## src/rtl/mux_rr_arbiter.sv

```systemverilog
// Round-robin arbiter: four valid/ready requesters share one registered BITS-wide output buffer.
// Latency: data accepted at a clock edge is presented on out_data/out_valid right after that edge.
// Backpressure: the one-entry buffer reloads on the same edge it drains; while it is full and out_ready is low, all in_ready are 0.
//
// Ports:
//   clk, rst                     clock, asynchronous active-high reset
//   in_valid[3:0], in_data0..3   requester valid flags and payloads
//   in_ready[3:0]                one-hot take strobe (at most one bit set)
//   out_valid, out_data, out_ready  downstream handshake and buffered payload
//   grant[1:0]                   requester index whose data sits in out_data
//   busy                         mirror of out_valid
module mux_rr_arbiter #(
    parameter int BITS = 4
) (
    input  logic            clk,
    input  logic            rst,
    input  logic [3:0]      in_valid,
    input  logic [BITS-1:0] in_data0,
    input  logic [BITS-1:0] in_data1,
    input  logic [BITS-1:0] in_data2,
    input  logic [BITS-1:0] in_data3,
    output logic [3:0]      in_ready,
    output logic            out_valid,
    output logic [BITS-1:0] out_data,
    input  logic            out_ready,
    output logic [1:0]      grant,
    output logic            busy
);

    typedef enum logic {EMPTY, FULL} state_t;

    state_t          state_q, state_d;
    logic [BITS-1:0] data_q,  data_d;
    logic [1:0]      grant_q, grant_d;
    logic [1:0]      ptr_q,   ptr_d;

    logic            any_vld;
    logic            can_load;
    logic            load;
    logic [1:0]      win;
    logic [1:0]      cand;
    logic            found;
    logic [BITS-1:0] win_data;

    // Winner search starts just after the last winner and wraps; the k=4
    // step lands on the last winner itself, so it wins only when alone.
    always_comb begin
        win   = ptr_q + 2'd1;
        cand  = ptr_q;
        found = 1'b0;
        for (int k = 1; k <= 4; k++) begin
            cand = ptr_q + 2'(k);
            if (!found && in_valid[cand]) begin
                win   = cand;
                found = 1'b1;
            end
        end
    end

    always_comb begin
        win_data = in_data0;
        case (win)
            2'd0: win_data = in_data0;
            2'd1: win_data = in_data1;
            2'd2: win_data = in_data2;
            2'd3: win_data = in_data3;
            default: win_data = in_data0;
        endcase
    end

    assign any_vld  = |in_valid;
    assign can_load = (state_q == EMPTY) || out_ready;
    // rst gating keeps in_ready low for the whole reset interval, even though
    // the reset state itself would otherwise allow a load.
    assign load     = can_load && any_vld && !rst;
    assign in_ready = load ? (4'b0001 << win) : 4'b0000;

    always_comb begin
        state_d = state_q;
        data_d  = data_q;
        grant_d = grant_q;
        ptr_d   = ptr_q;
        if (load) begin
            data_d  = win_data;
            grant_d = win;
            ptr_d   = win;
            state_d = FULL;
        end else if (state_q == FULL && out_ready) begin
            state_d = EMPTY;
        end
    end

    always_ff @(posedge clk or posedge rst) begin
        if (rst) begin
            state_q <= EMPTY;
            data_q  <= '0;
            grant_q <= 2'd0;
            ptr_q   <= 2'd3;
        end else begin
            state_q <= state_d;
            data_q  <= data_d;
            grant_q <= grant_d;
            ptr_q   <= ptr_d;
        end
    end

    assign out_valid = (state_q == FULL);
    assign busy      = out_valid;
    assign out_data  = data_q;
    assign grant     = grant_q;

endmodule
```

## config.mk

```make
export PLATFORM = asap7
export DESIGN_NAME = mux_rr_arbiter
export DESIGN_NICKNAME = d
export VERILOG_FILES = /design/src/rtl/mux_rr_arbiter.sv
export SDC_FILE = /design/constraint.sdc
export NUM_CORES = 1
export LEC_CHECK = 0
export ABC_CLOCK_PERIOD_IN_PS = 800
export CORE_MARGIN = 1
export CORE_UTILIZATION = 50
export CORNER = TC
export DETAILED_ROUTE_END_ITERATION = 8
export DONT_BUFFER_PORTS = 1
export GPL_TIMING_DRIVEN = 0
export PLACE_DENSITY = 0.71
export SYNTH_ARGS = -nofsm -noshare
export SYNTH_HDL_FRONTEND = slang
export SYNTH_SLANG_ARGS = --single-unit
```

## constraint.sdc

```tcl
# times in ps, capacitances in fF
create_clock -name clk -period 800 [get_ports clk]
set_input_delay 80 -clock clk [delete_from_list [all_inputs] [get_ports clk]]
set_output_delay 80 -clock clk [all_outputs]
set_load 5 [all_outputs]
```

Yosys cells after proc, flatten, opt, wreduce, memory -nomap -nowiden
Cells that the tools add are included.

Order comparisons: 4. Shifts and indexed selects: 1. Reduce and logical (&&, ||, !) cells: 14. Add/subtract/negate cells: 3. Equality and inequality tests: 3. Bitwise gates (word level): 1. Muxes and demuxes: 18.

Operators with widths (number): 4-bit case mux with 4 select lines (1); 2-bit by 3-bit < comparator with 1-bit output, second input constant (4); 1-bit 2-to-1 mux (9); 1-bit binary-select mux with 2-bit select (4); 1-bit logical AND (6); 2-bit 2-to-1 mux (3); 2-bit adder, second input constant (2); 2-bit equality test, second input constant (2); 1-bit zero test (4); 4-bit 2-to-1 mux (1); 4-bit OR reduction (1); 1-bit by 2-bit left shift with 4-bit output, first input constant (1); 2-bit by 1-bit adder with 2-bit output, second input constant (1); 2-bit by 1-bit equality test with 1-bit output, second input constant (1); 2-bit zero test (1); 2-bit nonzero test (1); 1-bit logical OR (1); 1-bit inverter (1).

Flip-flop bits (word level): 9. Output and inout bits: 12. Logic and storage cells: 48. Input port bits: 23.

Depth between registers and ports, before layout
Gate-level depths: netlist of run 1.

Depth in word-level cells: 15. Mapped depth: 7. Mapped depth without buffers: 6.

Least setup slack after synthesis of run 1
Ideal clock, no wire load.

Path kind: input to output. Start: input in_valid[1]. End: output in_ready[2]. Arrival: 262.2 ps. Data required time: 720.0 ps. Setup slack: 457.8 ps. Stages: 6. Buffers on the path: 1. Cell sequence: OR4x2 OA211x2 BUFx3 INVx1 NOR2x1 AND2x2.

Longest elaborated chain between the ends: 14. Elaborated cells on any way between the ends: 25. Those cells by class: shift (1); mux (15); reduce/logical (9).

Ends and longest elaborated chain: start, declared (line 17) `input logic [3:0] in_valid,`; 1-bit binary-select mux with 2-bit select (line 53) `if (!found && in_valid[cand]) begin`; 1-bit 2-to-1 mux (not written as such) (line 53); 1-bit 2-to-1 mux (line 53); 1-bit zero test (line 53); 1-bit logical AND (line 53); 1-bit 2-to-1 mux (line 53); 1-bit zero test (line 53); 1-bit logical AND (line 53); 1-bit 2-to-1 mux (line 53); 1-bit zero test (line 53); 1-bit logical AND (line 53); 2-bit 2-to-1 mux (line 53); 1-bit by 2-bit left shift with 4-bit output (line 76) `assign in_ready = load ? (4'b0001 << win) : 4'b0000;`; 4-bit 2-to-1 mux * (line 76); end, declared (line 22) `output logic [3:0] in_ready,`.

Mark *: on every way between the ends. The rest lies on a longest branch, timed or not. The select of a mux whose other input is x is not followed.

Final worst setup path of run 1
Start: register ptr_q[0]. End: output in_ready[2].

Longest elaborated chain between the ends: 15. Elaborated cells on any way between the ends: 25. Those cells by class: add/sub (3); shift (1); mux (15); reduce/logical (6).

Ends and longest elaborated chain: start, declared (line 35) `logic [1:0] ptr_q, ptr_d;`; start signal, assigned (line 103) `ptr_q <= ptr_d;`; 2-bit by 1-bit adder with 2-bit output (line 48, 52); 1-bit binary-select mux with 2-bit select (line 53); 1-bit 2-to-1 mux (not written as such) (line 53); 1-bit 2-to-1 mux (line 53); 1-bit zero test (line 53); 1-bit logical AND (line 53); 1-bit 2-to-1 mux (line 53); 1-bit zero test (line 53); 1-bit logical AND (line 53); 1-bit 2-to-1 mux (line 53); 1-bit zero test (line 53); 1-bit logical AND (line 53); 2-bit 2-to-1 mux * (line 53); 1-bit by 2-bit left shift with 4-bit output * (line 76); 4-bit 2-to-1 mux * (line 76).

Marks and branches as above.

==> results.txt, run 1 <==
HP Class = in2async
Global-route wire length before repair = 326 µm
Final #Nets = 120
Setup Fix Bufs, Post-CTS = 0
Slowest stage cell, crit path = DFFASRHQNx1
Largest family of logic cells by synthesized area = compound AO/OA/AOI/OAI gates
Slew HR = 69.2%
Final setup viols = 0
WS Path Type = reg2out
Routed Antenna Nets = 0
Util after Layout = 61.3%
Total gr overflow = 0
Outcome = completed
Pin count of the biggest net entering global routing = 12
Most common cell after layout, fill and taps aside = INVx1
Worst hold margin = 41.0 ps
Ant. Diodes = 0
Final Hold Fails = 0
Total Power = 0.0740 mW
Most frequent cells in the layout = 14 x INVx1, 11 x AND2x2, 9 x DFFASRHQNx1, 9 x TIEHIx1
Synth Instances = 84
Ports = 35
Clock root buffer = BUFx2
Initial core utilization = 53.3%
Max Root-Sink Buffers = 2
Clock period minus worst slack = 383 ps
Die X = 6.57 µm
Slowest stage delay, CP = 56 ps
Worst setup SP type = flop
DR iter-0 viols = 18
PostCTS Resize Cnt = 0
Ys async rst share = 100%
Simple-Gate Fraction of Synth Area = 24.6%
Worst Path Buf+Inv = 1
Die area = 43.2 µm²
Peak supply drop = 1.85 mV
Synth Cell Area = 10.4 µm²
Post-Route Setup TNS = 0 ps
Clk sinks = 9
Leak Pwr = 7.70 nW
Routed via count = 782
CP delay by family, top = simple AND/OR/NAND/NOR gates
Yosys warnings = 1
Routability Congestion = 0.494
Vias in the first global route = 791
CTS H-tree lvls = 1
Worst-path cell chain = BUFx3 -> XNOR2x2 -> OA21x2 -> OR3x1 -> NOR2x1 -> AND2x2
DRC = 0
Drt total wl = 203 µm
CTS tree = built
PwrDens = 6160 nW/µm²
Fin. max-slew vios = 0
Ys flop type = DFFASRHQNx1
Synth cell types = 25
DR pass1 iterations = 2
Xor/xnor share of the synthesized area = 1.54%
Slew @ Worst Pin = 98.7 ps
Sequential area share after synthesis = 32.7%
Max Cap Violations = 0
Avg Inst Size Synth = 0.124 µm²
Final Cycle Share = 47.8%
Clk_skew = 1.44 ps
Post-CTS Hold Buffers = 0
Worst-path clk slew = 19 ps
Total CTS buffers = 3
Critical Path End Type = output pin
Area Growth Syn to Fin = 15.1%
DP HPWL = 163 µm
Routed WL per cell = 1.59 µm
Clock Latency Late Sink = 38 ps
Area share of fa/ha/maj cells after synthesis = 0%
Share of cells above drive strength 1 = 39.6%
Post-synthesis compound-gate area fraction = 30.4%
Chip height = 6.57 µm
CP arrival = 303 ps
Port buffer count = 0
Vias per cell = 6.11
Crit path max fanout = 8
# rows = 16
Core ar. = 19.6 µm²
GRT Total Usage = 6.11%
Yosys reg bits = 9
Setup repair after global routing missed its margin = false
CP required = 720 ps
Achievable frequency = 2610 MHz
where the power goes:
group	switching [mW]	internal, mW	leakage (nW)
clock network	0.00468	0.00505	0.273
registers	0.00366	0.0190	1.55
logic	0.0232	0.0185	5.88
flip-flops by register name, summed over array words and instances, names as in the netlist:
name and flops:
out_data 4, grant 2, ptr_q 2, busy 1
final timing paths:
kind | from | endpoint | slack [ps] | depth (start not counted)
setup / recovery | ptr_q[0] | in_ready[2] | 417 | 6
hold / removal | rst | out_data[3] | 41 | 1
setup reg to reg | ptr_q[1] | out_data[1] | 508 | 6
hold reg to reg | grant[0] | grant[0] | 56 | 1
max in group asynchronous | rst | ptr_q[1] | 711 | 1
min in group clk | out_ready | busy | 49 | 2
per-stage QoR:
stage                     std cells  setup WS, ps  cell area, µm²
after global routing            128           405            12.0
after global placement          124           437            11.7
after detailed placement        124           436            11.7
after CTS                       128           417            12.0
after floorplan                  92           458            10.8
final                           128           417            12.0
final cells by class:
class / instances / area, µm²
sequential: 9 / 3.41
clock buffer: 4 / 0.292
multi-input combinational: 55 / 5.90
fill: 123 / 7.58
tie: 9 / 0.394
inverter: 14 / 0.612
tap: 32 / 0.933
buffer: 5 / 0.467
cell usage after synthesis, types with 2 or more instances:
| cell type | instances | area, µm² |
|---|---|---|
| INVx1 | 14 | 0.612 |
| AND2x2 | 11 | 0.962 |
| AO21x1 | 7 | 0.612 |
| OA21x2 | 6 | 0.612 |
| BUFx2 | 2 | 0.146 |
| DFFASRHQNx1 | 9 | 3.41 |
| AO22x1 | 2 | 0.262 |
| OA211x2 | 2 | 0.233 |
| AND3x1 | 2 | 0.175 |
| NOR2x1 | 7 | 0.612 |
| AO221x2 | 4 | 0.642 |
| BUFx3 | 2 | 0.175 |
| AND2x4 | 3 | 0.437 |
| OAI21x1 | 2 | 0.233 |
per-layer routing:
metal	track usage [%]	wire (µm)	vias up
M1	-	-	296
M2	12.9	77	411
M3	10.0	81	55
M4	3.37	23	20
M5	4.36	20	0
M6	0	0	0
M7	0	0	-
kinds of logic (layout without fill, tap and decap cells):
logic type	after synthesis	after routing
XOR/XNOR	1	1
buffers and inverters	19	23
other	1	9
AO/OA/AOI/OAI	27	27
flip-flops	9	9
AND/OR/NAND/NOR	27	27
(Power assumes the default switching activity.)
==> run 2, diff against run 1 <==
--- a/config.mk
+++ b/config.mk
@@ -5,14 +5,14 @@
 export SDC_FILE = /design/constraint.sdc
 export NUM_CORES = 1
 export LEC_CHECK = 0
-export ABC_CLOCK_PERIOD_IN_PS = 800
+export ABC_CLOCK_PERIOD_IN_PS = 310
 export CORE_MARGIN = 1
 export CORE_UTILIZATION = 50
 export CORNER = TC
 export DETAILED_ROUTE_END_ITERATION = 8
 export DONT_BUFFER_PORTS = 1
 export GPL_TIMING_DRIVEN = 0
-export PLACE_DENSITY = 0.71
+export PLACE_DENSITY = 0.73
 export SYNTH_ARGS = -nofsm -noshare
 export SYNTH_HDL_FRONTEND = slang
 export SYNTH_SLANG_ARGS = --single-unit
==> constraint.sdc (replaced) <==
# times in ps, capacitances in fF
create_clock -name clk -period 310 [get_ports clk]
set_input_delay 31 -clock clk [delete_from_list [all_inputs] [get_ports clk]]
set_output_delay 31 -clock clk [all_outputs]
set_load 5 [all_outputs]
==> run 2 against run 1 <==
First-iteration DRC count is 11% higher. Core utilization is 3.9 points higher. Clock power grew to 2.5 times the previous value. Power grew to 2.7 times the previous value. Critical path depth stayed put. Register-to-register slack worse by 480 ps. Clock skew is 0.69 ps higher. Worst setup slack worse by 410 ps. Largest cell class unchanged. Largest power group unchanged.
==> results.txt, run 2 (synthesis gave the netlist of run 1 again) <==
Global-route wire length before repair = 312 µm (-4.3%)
Total CTS buffers = 3 (unchanged)
Clk sinks = 9 (unchanged)
Switching share of power = 41.5% (-1.1 points)
Placed Area = 11.7 µm² (unchanged)
Setup repair after global routing missed its margin = false
Clk pwr share = 12.1% (-1.0 points)
Peak supply drop = 5.16 mV (+180%)
Routed via count = 778 (-0.51%)
Critical Path End Type = output pin
Die X = 6.57 µm (unchanged)
Worst hold margin = 8.76 ps (-32.2 ps)
Slew @ Worst Pin = 87.9 ps (-10.8 ps)
PwrDens = 15800 nW/µm² (+160%)
CP required = 279 ps (-441 ps)
DRC = 0 (unchanged)
Pin count of the biggest net entering global routing = 12 (unchanged)
DR iter-0 viols = 20 (+2)
DP Worst Slack = 20.4 ps (-415 ps)
Worst Path Buf+Inv = 1 (unchanged)
Vias in the first global route = 768 (-2.9%)
Gate power share = 59.2% (+2.9 points)
CTS tree = built
Crit path max fanout = 7 (-1)
Total Power = 0.202 mW (+170%)
Reg-to-reg startpoint = ptr_q[1]
CP arrival = 269 ps (-33 ps)
Core ar. = 19.6 µm² (unchanged)
Slew HR = 72.5% (+3.4 points)
Max Root-Sink Buffers = 2 (unchanged)
Reg2Reg Depth = 7 (+1)
Area Growth Syn to Fin = 22.5%
Port buffer count = 0 (unchanged)
Number of flip-flops under the largest register name = 4 (unchanged)
Slowest stage cell, crit path = DFFASRHQNx1
Final WS setup = 9.74 ps (-408 ps)
Fin cells = 135 (+5.5%)
M2 Wirelength = 68 µm (-12%)
Ant. Diodes = 0 (unchanged)
Top Layer Used = M5
Routability Congestion = 0.514 (+4.0%)
Final Cell Area = 12.8 µm² (+6.4%)
Final Hold Fails = 0 (unchanged)
Final Cycle Share = 96.9%
Routed Antenna Nets = 0 (unchanged)
RR Endpoint = out_data[0]
Vias per cell = 5.76 (-5.7%)
Placed cells = 124 (unchanged)
Fillers = 115 (-6.5%)
M4 Wirelength = 27 µm (+17%)
Clock period minus worst slack = 300 ps
Drt total wl = 204 µm (+0.49%)
Most common cell after layout, fill and taps aside = INVx1
R2r setup slk = 25 ps (-483 ps)
GRT Total Usage = 5.82% (-0.29 points)
Fin. max-slew vios = 0 (unchanged)
Achievable frequency = 3330 MHz
HP Class = in2async
CTS H-tree lvls = 1 (unchanged)
CP delay by family, top = simple AND/OR/NAND/NOR gates
Final #Nets = 127 (+5.8%)
Share of cells above drive strength 1 = 45.6% (+6.0 points)
Worst-path cell chain = BUFx3 -> XNOR2x2 -> OA21x2 -> OR3x2 -> NOR2x2 -> AND2x4
Worst-path clk slew = 17 ps (about the same)
Psw = 0.0839 mW (+170%)
Clock Latency Late Sink = 38 ps (about the same)
Total gr overflow = 0 (unchanged)
Slowest stage delay, CP = 56 ps (about the same)
Util after Layout = 65.3% (+3.9 points)
Most frequent cells in the layout = 14 x INVx1, 9 x AND2x2, 9 x DFFASRHQNx1, 9 x TIEHIx1, 8 x BUFx2
Internal power = 0.118 mW (+180%)
Reg power frac = 28.7% (-1.9 points)
Initial core utilization = 53.3% (unchanged)
Worst setup SP type = flop
Outcome = completed
Ports = 35 (unchanged)
Chip height = 6.57 µm (unchanged)
WS Path Type = reg2out
DR pass1 iterations = 3 (+1)
Routed WL per cell = 1.51 µm (-4.7%)
Die area = 43.2 µm² (unchanged)
# rows = 16 (unchanged)
Post-Route Setup TNS = 0 ps (unchanged)
Max Cap Violations = 0 (unchanged)
Wire length on M3 = 86 µm (+6.2%)
Leak Pwr = 8.75 nW (+14%)
DP HPWL = 163 µm (+0.25%)
Final setup viols = 0 (unchanged)
Clock root buffer = BUFx2
Clk_skew = 2.13 ps (+0.695 ps)
-- run 2: area by class of cell --
cell class | instances | area (µm²) | share of cell area (%)
tie | 9 | 0.394 | 3.08
tap | 32 | 0.933 | 7.30
buffer | 5 | 0.467 | 3.65
sequential | 9 | 3.41 | 26.7
multi-input combinational | 55 | 6.09 | 47.7
clock buffer | 4 | 0.292 | 2.28
timing repair buffer | 7 | 0.583 | 4.56
inverter | 14 | 0.612 | 4.79
-- run 2: repair_timing --
item / in CTS / in global routing
setup buffers: 3 / 2
setup endpoints to repair: 3 / 3
pin swaps: 0 / 1
hold buffers: 1 / 1
resized for setup: 4 / 0
gates cloned: 0 / 0
hold endpoints to repair: 7 / 1
-- run 2: power by group through the flow --
stage               clock network [mW]  logic (mW)  registers (mW)
finish                          0.0244       0.120          0.0580
global route                    0.0260       0.124          0.0589
CTS                             0.0248       0.116          0.0588
detailed placement                   0       0.108          0.0594
global placement                     0       0.107          0.0591
floorplan                            0       0.101          0.0580
-- run 2: worst max path at each step --
stage	slack [ps]	cells past startpoint	startpoint	end
2_1_floorplan	39	6	ptr_q[0]	in_ready[2]
3_3_place_gp	21	5	ptr_q[1]	in_ready[2]
3_5_place_dp	20	6	ptr_q[0]	in_ready[2]
4_1_cts	4	5	ptr_q[1]	in_ready[1]
5_1_grt	1	6	ptr_q[0]	in_ready[2]
6_report	10	6	ptr_q[0]	in_ready[2]
-- run 2: worst register-to-register path, stage delays in order (launching register included) --
cell and delay (ps):
DFFASRHQNx1 72, INVx1 22, AO32x1 36, AOI221x1 36, BUFx3 32, AND2x2 20, OA21x2 20, AO221x2 30
-- run 2: layer usage --
metal / vias to the layer above / track usage [%]
M1: 310 / -
M2: 393 / 11.1
M3: 55 / 10.3
M4: 20 / 2.97
M5: 0 / 4.77
M6: 0 / 0
M7: - / 0
==> run 3, diff against run 2 <==
==> constraint.sdc (replaced) <==
# times in ps, capacitances in fF
create_clock -name clk -period 310 [get_ports clk]
set_input_delay 62 -clock clk [delete_from_list [all_inputs] [get_ports clk]]
set_output_delay 62 -clock clk [all_outputs]
set_load 5 [all_outputs]
==> run 3 against run 2 <==
The run now ends with negative setup slack unresolved. Maximum frequency shrank 8.1%. Flip-flop and latch count did not move. Combinational power rose by 7%. Worst setup slack worse by 26 ps. Sequential power about the same. Non-clock buffer count up 2. Register-to-register slack better by 4 ps. Final cell count increased by 1.5%. Clock power grew 2%. Largest cell class unchanged.
==> results.txt, run 3 (synthesis gave the netlist of run 1 again) <==
Port buffer count = 0 (unchanged)
Pin count of the biggest net entering global routing = 12 (unchanged)
Final Cell Area = 13.0 µm² (+1.8%)
Util after Layout = 66.4% (+1.2 points)
Routed via count = 798 (+2.6%)
Clock period minus worst slack = 327 ps (+26.4 ps)
Clock Latency Late Sink = 38 ps (about the same)
Fin cells = 137 (+1.5%)
Peak supply drop = 5.64 mV (+9.4%)
Share of cells above drive strength 1 = 48.6% (+2.9 points)
Die area = 43.2 µm² (unchanged)
# rows = 16 (unchanged)
Total CTS buffers = 3 (unchanged)
Worst-path clk slew = 18 ps (about the same)
Placed cells = 124 (unchanged)
DRC = 0 (unchanged)
Ant. Diodes = 0 (unchanged)
Clock root buffer = BUFx2
Failing checks = negative setup slack
Vias per cell = 5.82 (+1.1%)
CTS H-tree lvls = 1 (unchanged)
Critical Path End Type = output pin
Clk_skew = 2.01 ps (-0.123 ps)
Area Growth Syn to Fin = 24.7%
Achievable frequency = 3060 MHz (-8.1%)
Setup repair after global routing missed its margin = true
Total gr overflow = 0 (unchanged)
Final WS setup = -16.7 ps (-26.4 ps)
CP startpoint = ptr_q[0]
CTS tree = built
Outcome = finished with violations
Max Cap Violations = 0 (unchanged)
DP HPWL = 163 µm (unchanged)
R2r setup slk = 29 ps (+4 ps)
Slew @ Worst Pin = 87.8 ps (-0.0552 ps)
Clk sinks = 9 (unchanged)
Global-route wire length before repair = 324 µm (+3.8%)
HP Class = in2async
Number of flip-flops under the largest register name = 4 (unchanged)
Reg-to-reg startpoint = ptr_q[1]
Final Hold Fails = 0 (unchanged)
CP arrival = 265 ps (-5 ps)
GRT Total Usage = 6.06% (+0.24 points)
Most frequent cells in the layout = 14 x INVx1, 11 x BUFx3, 9 x AND2x2, 9 x DFFASRHQNx1, 9 x TIEHIx1
Crit path max fanout = 6 (-1)
Placed Area = 11.7 µm² (unchanged)
Drt total wl = 209 µm (+2.5%)
Routed Antenna Nets = 0 (unchanged)
Post-Route Setup TNS = -48.7 ps (-48.7 ps)
Final #Nets = 129 (+1.6%)
Slew HR = 72.6% (about the same)
Fin. max-slew vios = 0 (unchanged)
Vias in the first global route = 796 (+3.6%)
Post-CTS Hold Buffers = 0 (-1)
Worst setup SP type = flop
Final setup viols = 4 (+4)
DR pass1 iterations = 3 (unchanged)
CP required = 248 ps (-31 ps)
Routability Congestion = 0.514 (unchanged)
PwrDens = 16200 nW/µm² (+2.4%)
DR iter-0 viols = 25 (+25%)
Leak Pwr = 9.13 nW (+4.3%)
Chip height = 6.57 µm (unchanged)
Die X = 6.57 µm (unchanged)
WS Path Type = reg2out
Ports = 35 (unchanged)
Final Cycle Share = 105% (+8.5 points)
Routed WL per cell = 1.53 µm (+0.96%)
Initial core utilization = 53.3% (unchanged)
Core ar. = 19.6 µm² (unchanged)
Most common cell after layout, fill and taps aside = INVx1
Max Root-Sink Buffers = 2 (unchanged)
==> run 3: cell types whose count changed in the layout (fill, tap and decap cells not counted) <==
cell    previous run  this run
BUFx3              7        11
BUFx2              8         6
AND3x2             0         2
AND3x1             2         0
==> run 3: area by class of cell <==
class,count,area (µm²)
tie cells,9,0.394
plain buffers,5,0.467
multi-input cells,55,6.12
fillers,112,6.58
repair buffers,9,0.787
flip-flops and latches,9,3.41
well taps,32,0.933
clock buffers,4,0.292
inverters,14,0.612
==> run 3: path summary, 6_finish.rpt <==
kind                               end  depth (start not counted)
setup / recovery           in_ready[2]                          6
hold / removal                    busy                          1
setup reg to reg           out_data[0]                          7
hold reg to reg               grant[0]                          1
max in group asynchronous     ptr_q[1]                          1
min in group clk                  busy                          2
==> run 3: through the flow <==
stage	worst slack (ps)	hold WS, ps	power, mW
floorplan	3.83	55.0	0.159
global placement	-17.3	57.3	0.166
detailed placement	-18.2	59.2	0.167
CTS	-16.7	22.9	0.207
global route	-23.6	23.0	0.217
finish	-16.7	21.8	0.211
==> run 3: timing repair <==
item	CTS	global route
setup endpoints to repair	4	4
pin swaps	2	0
gates resized for setup	6	0
endpoints found under the hold margin	0	0
cloned	0	0
setup buffers	7	2
==> run 3: power breakdown <==
| part | internal (mW) | switching, mW | total (mW) |
|---|---|---|---|
| combinational | 0.0623 | 0.0656 | 0.128 |
| clock | 0.0130 | 0.0118 | 0.0248 |
| sequential | 0.0489 | 0.00902 | 0.0579 |
==> run 3: metal layers <==
layer / vias to the layer above / wire length (µm) / track usage, %
M3: 53 / 94 / 11.3
M7: - / 0 / 0
M5: 0 / 20 / 4.46
M6: 0 / 0 / 0
M1: 314 / - / -
M2: 411 / 69 / 11.1
M4: 20 / 25 / 3.27
==> run 3: worst max-delay path, stage by stage, from the launching register on <==
cell and delay [ps]:
DFFASRHQNx1 56, BUFx3 25, XNOR2x2 36, OA21x2 17, OR3x2 44, NOR2x2 19
AND2x4 27
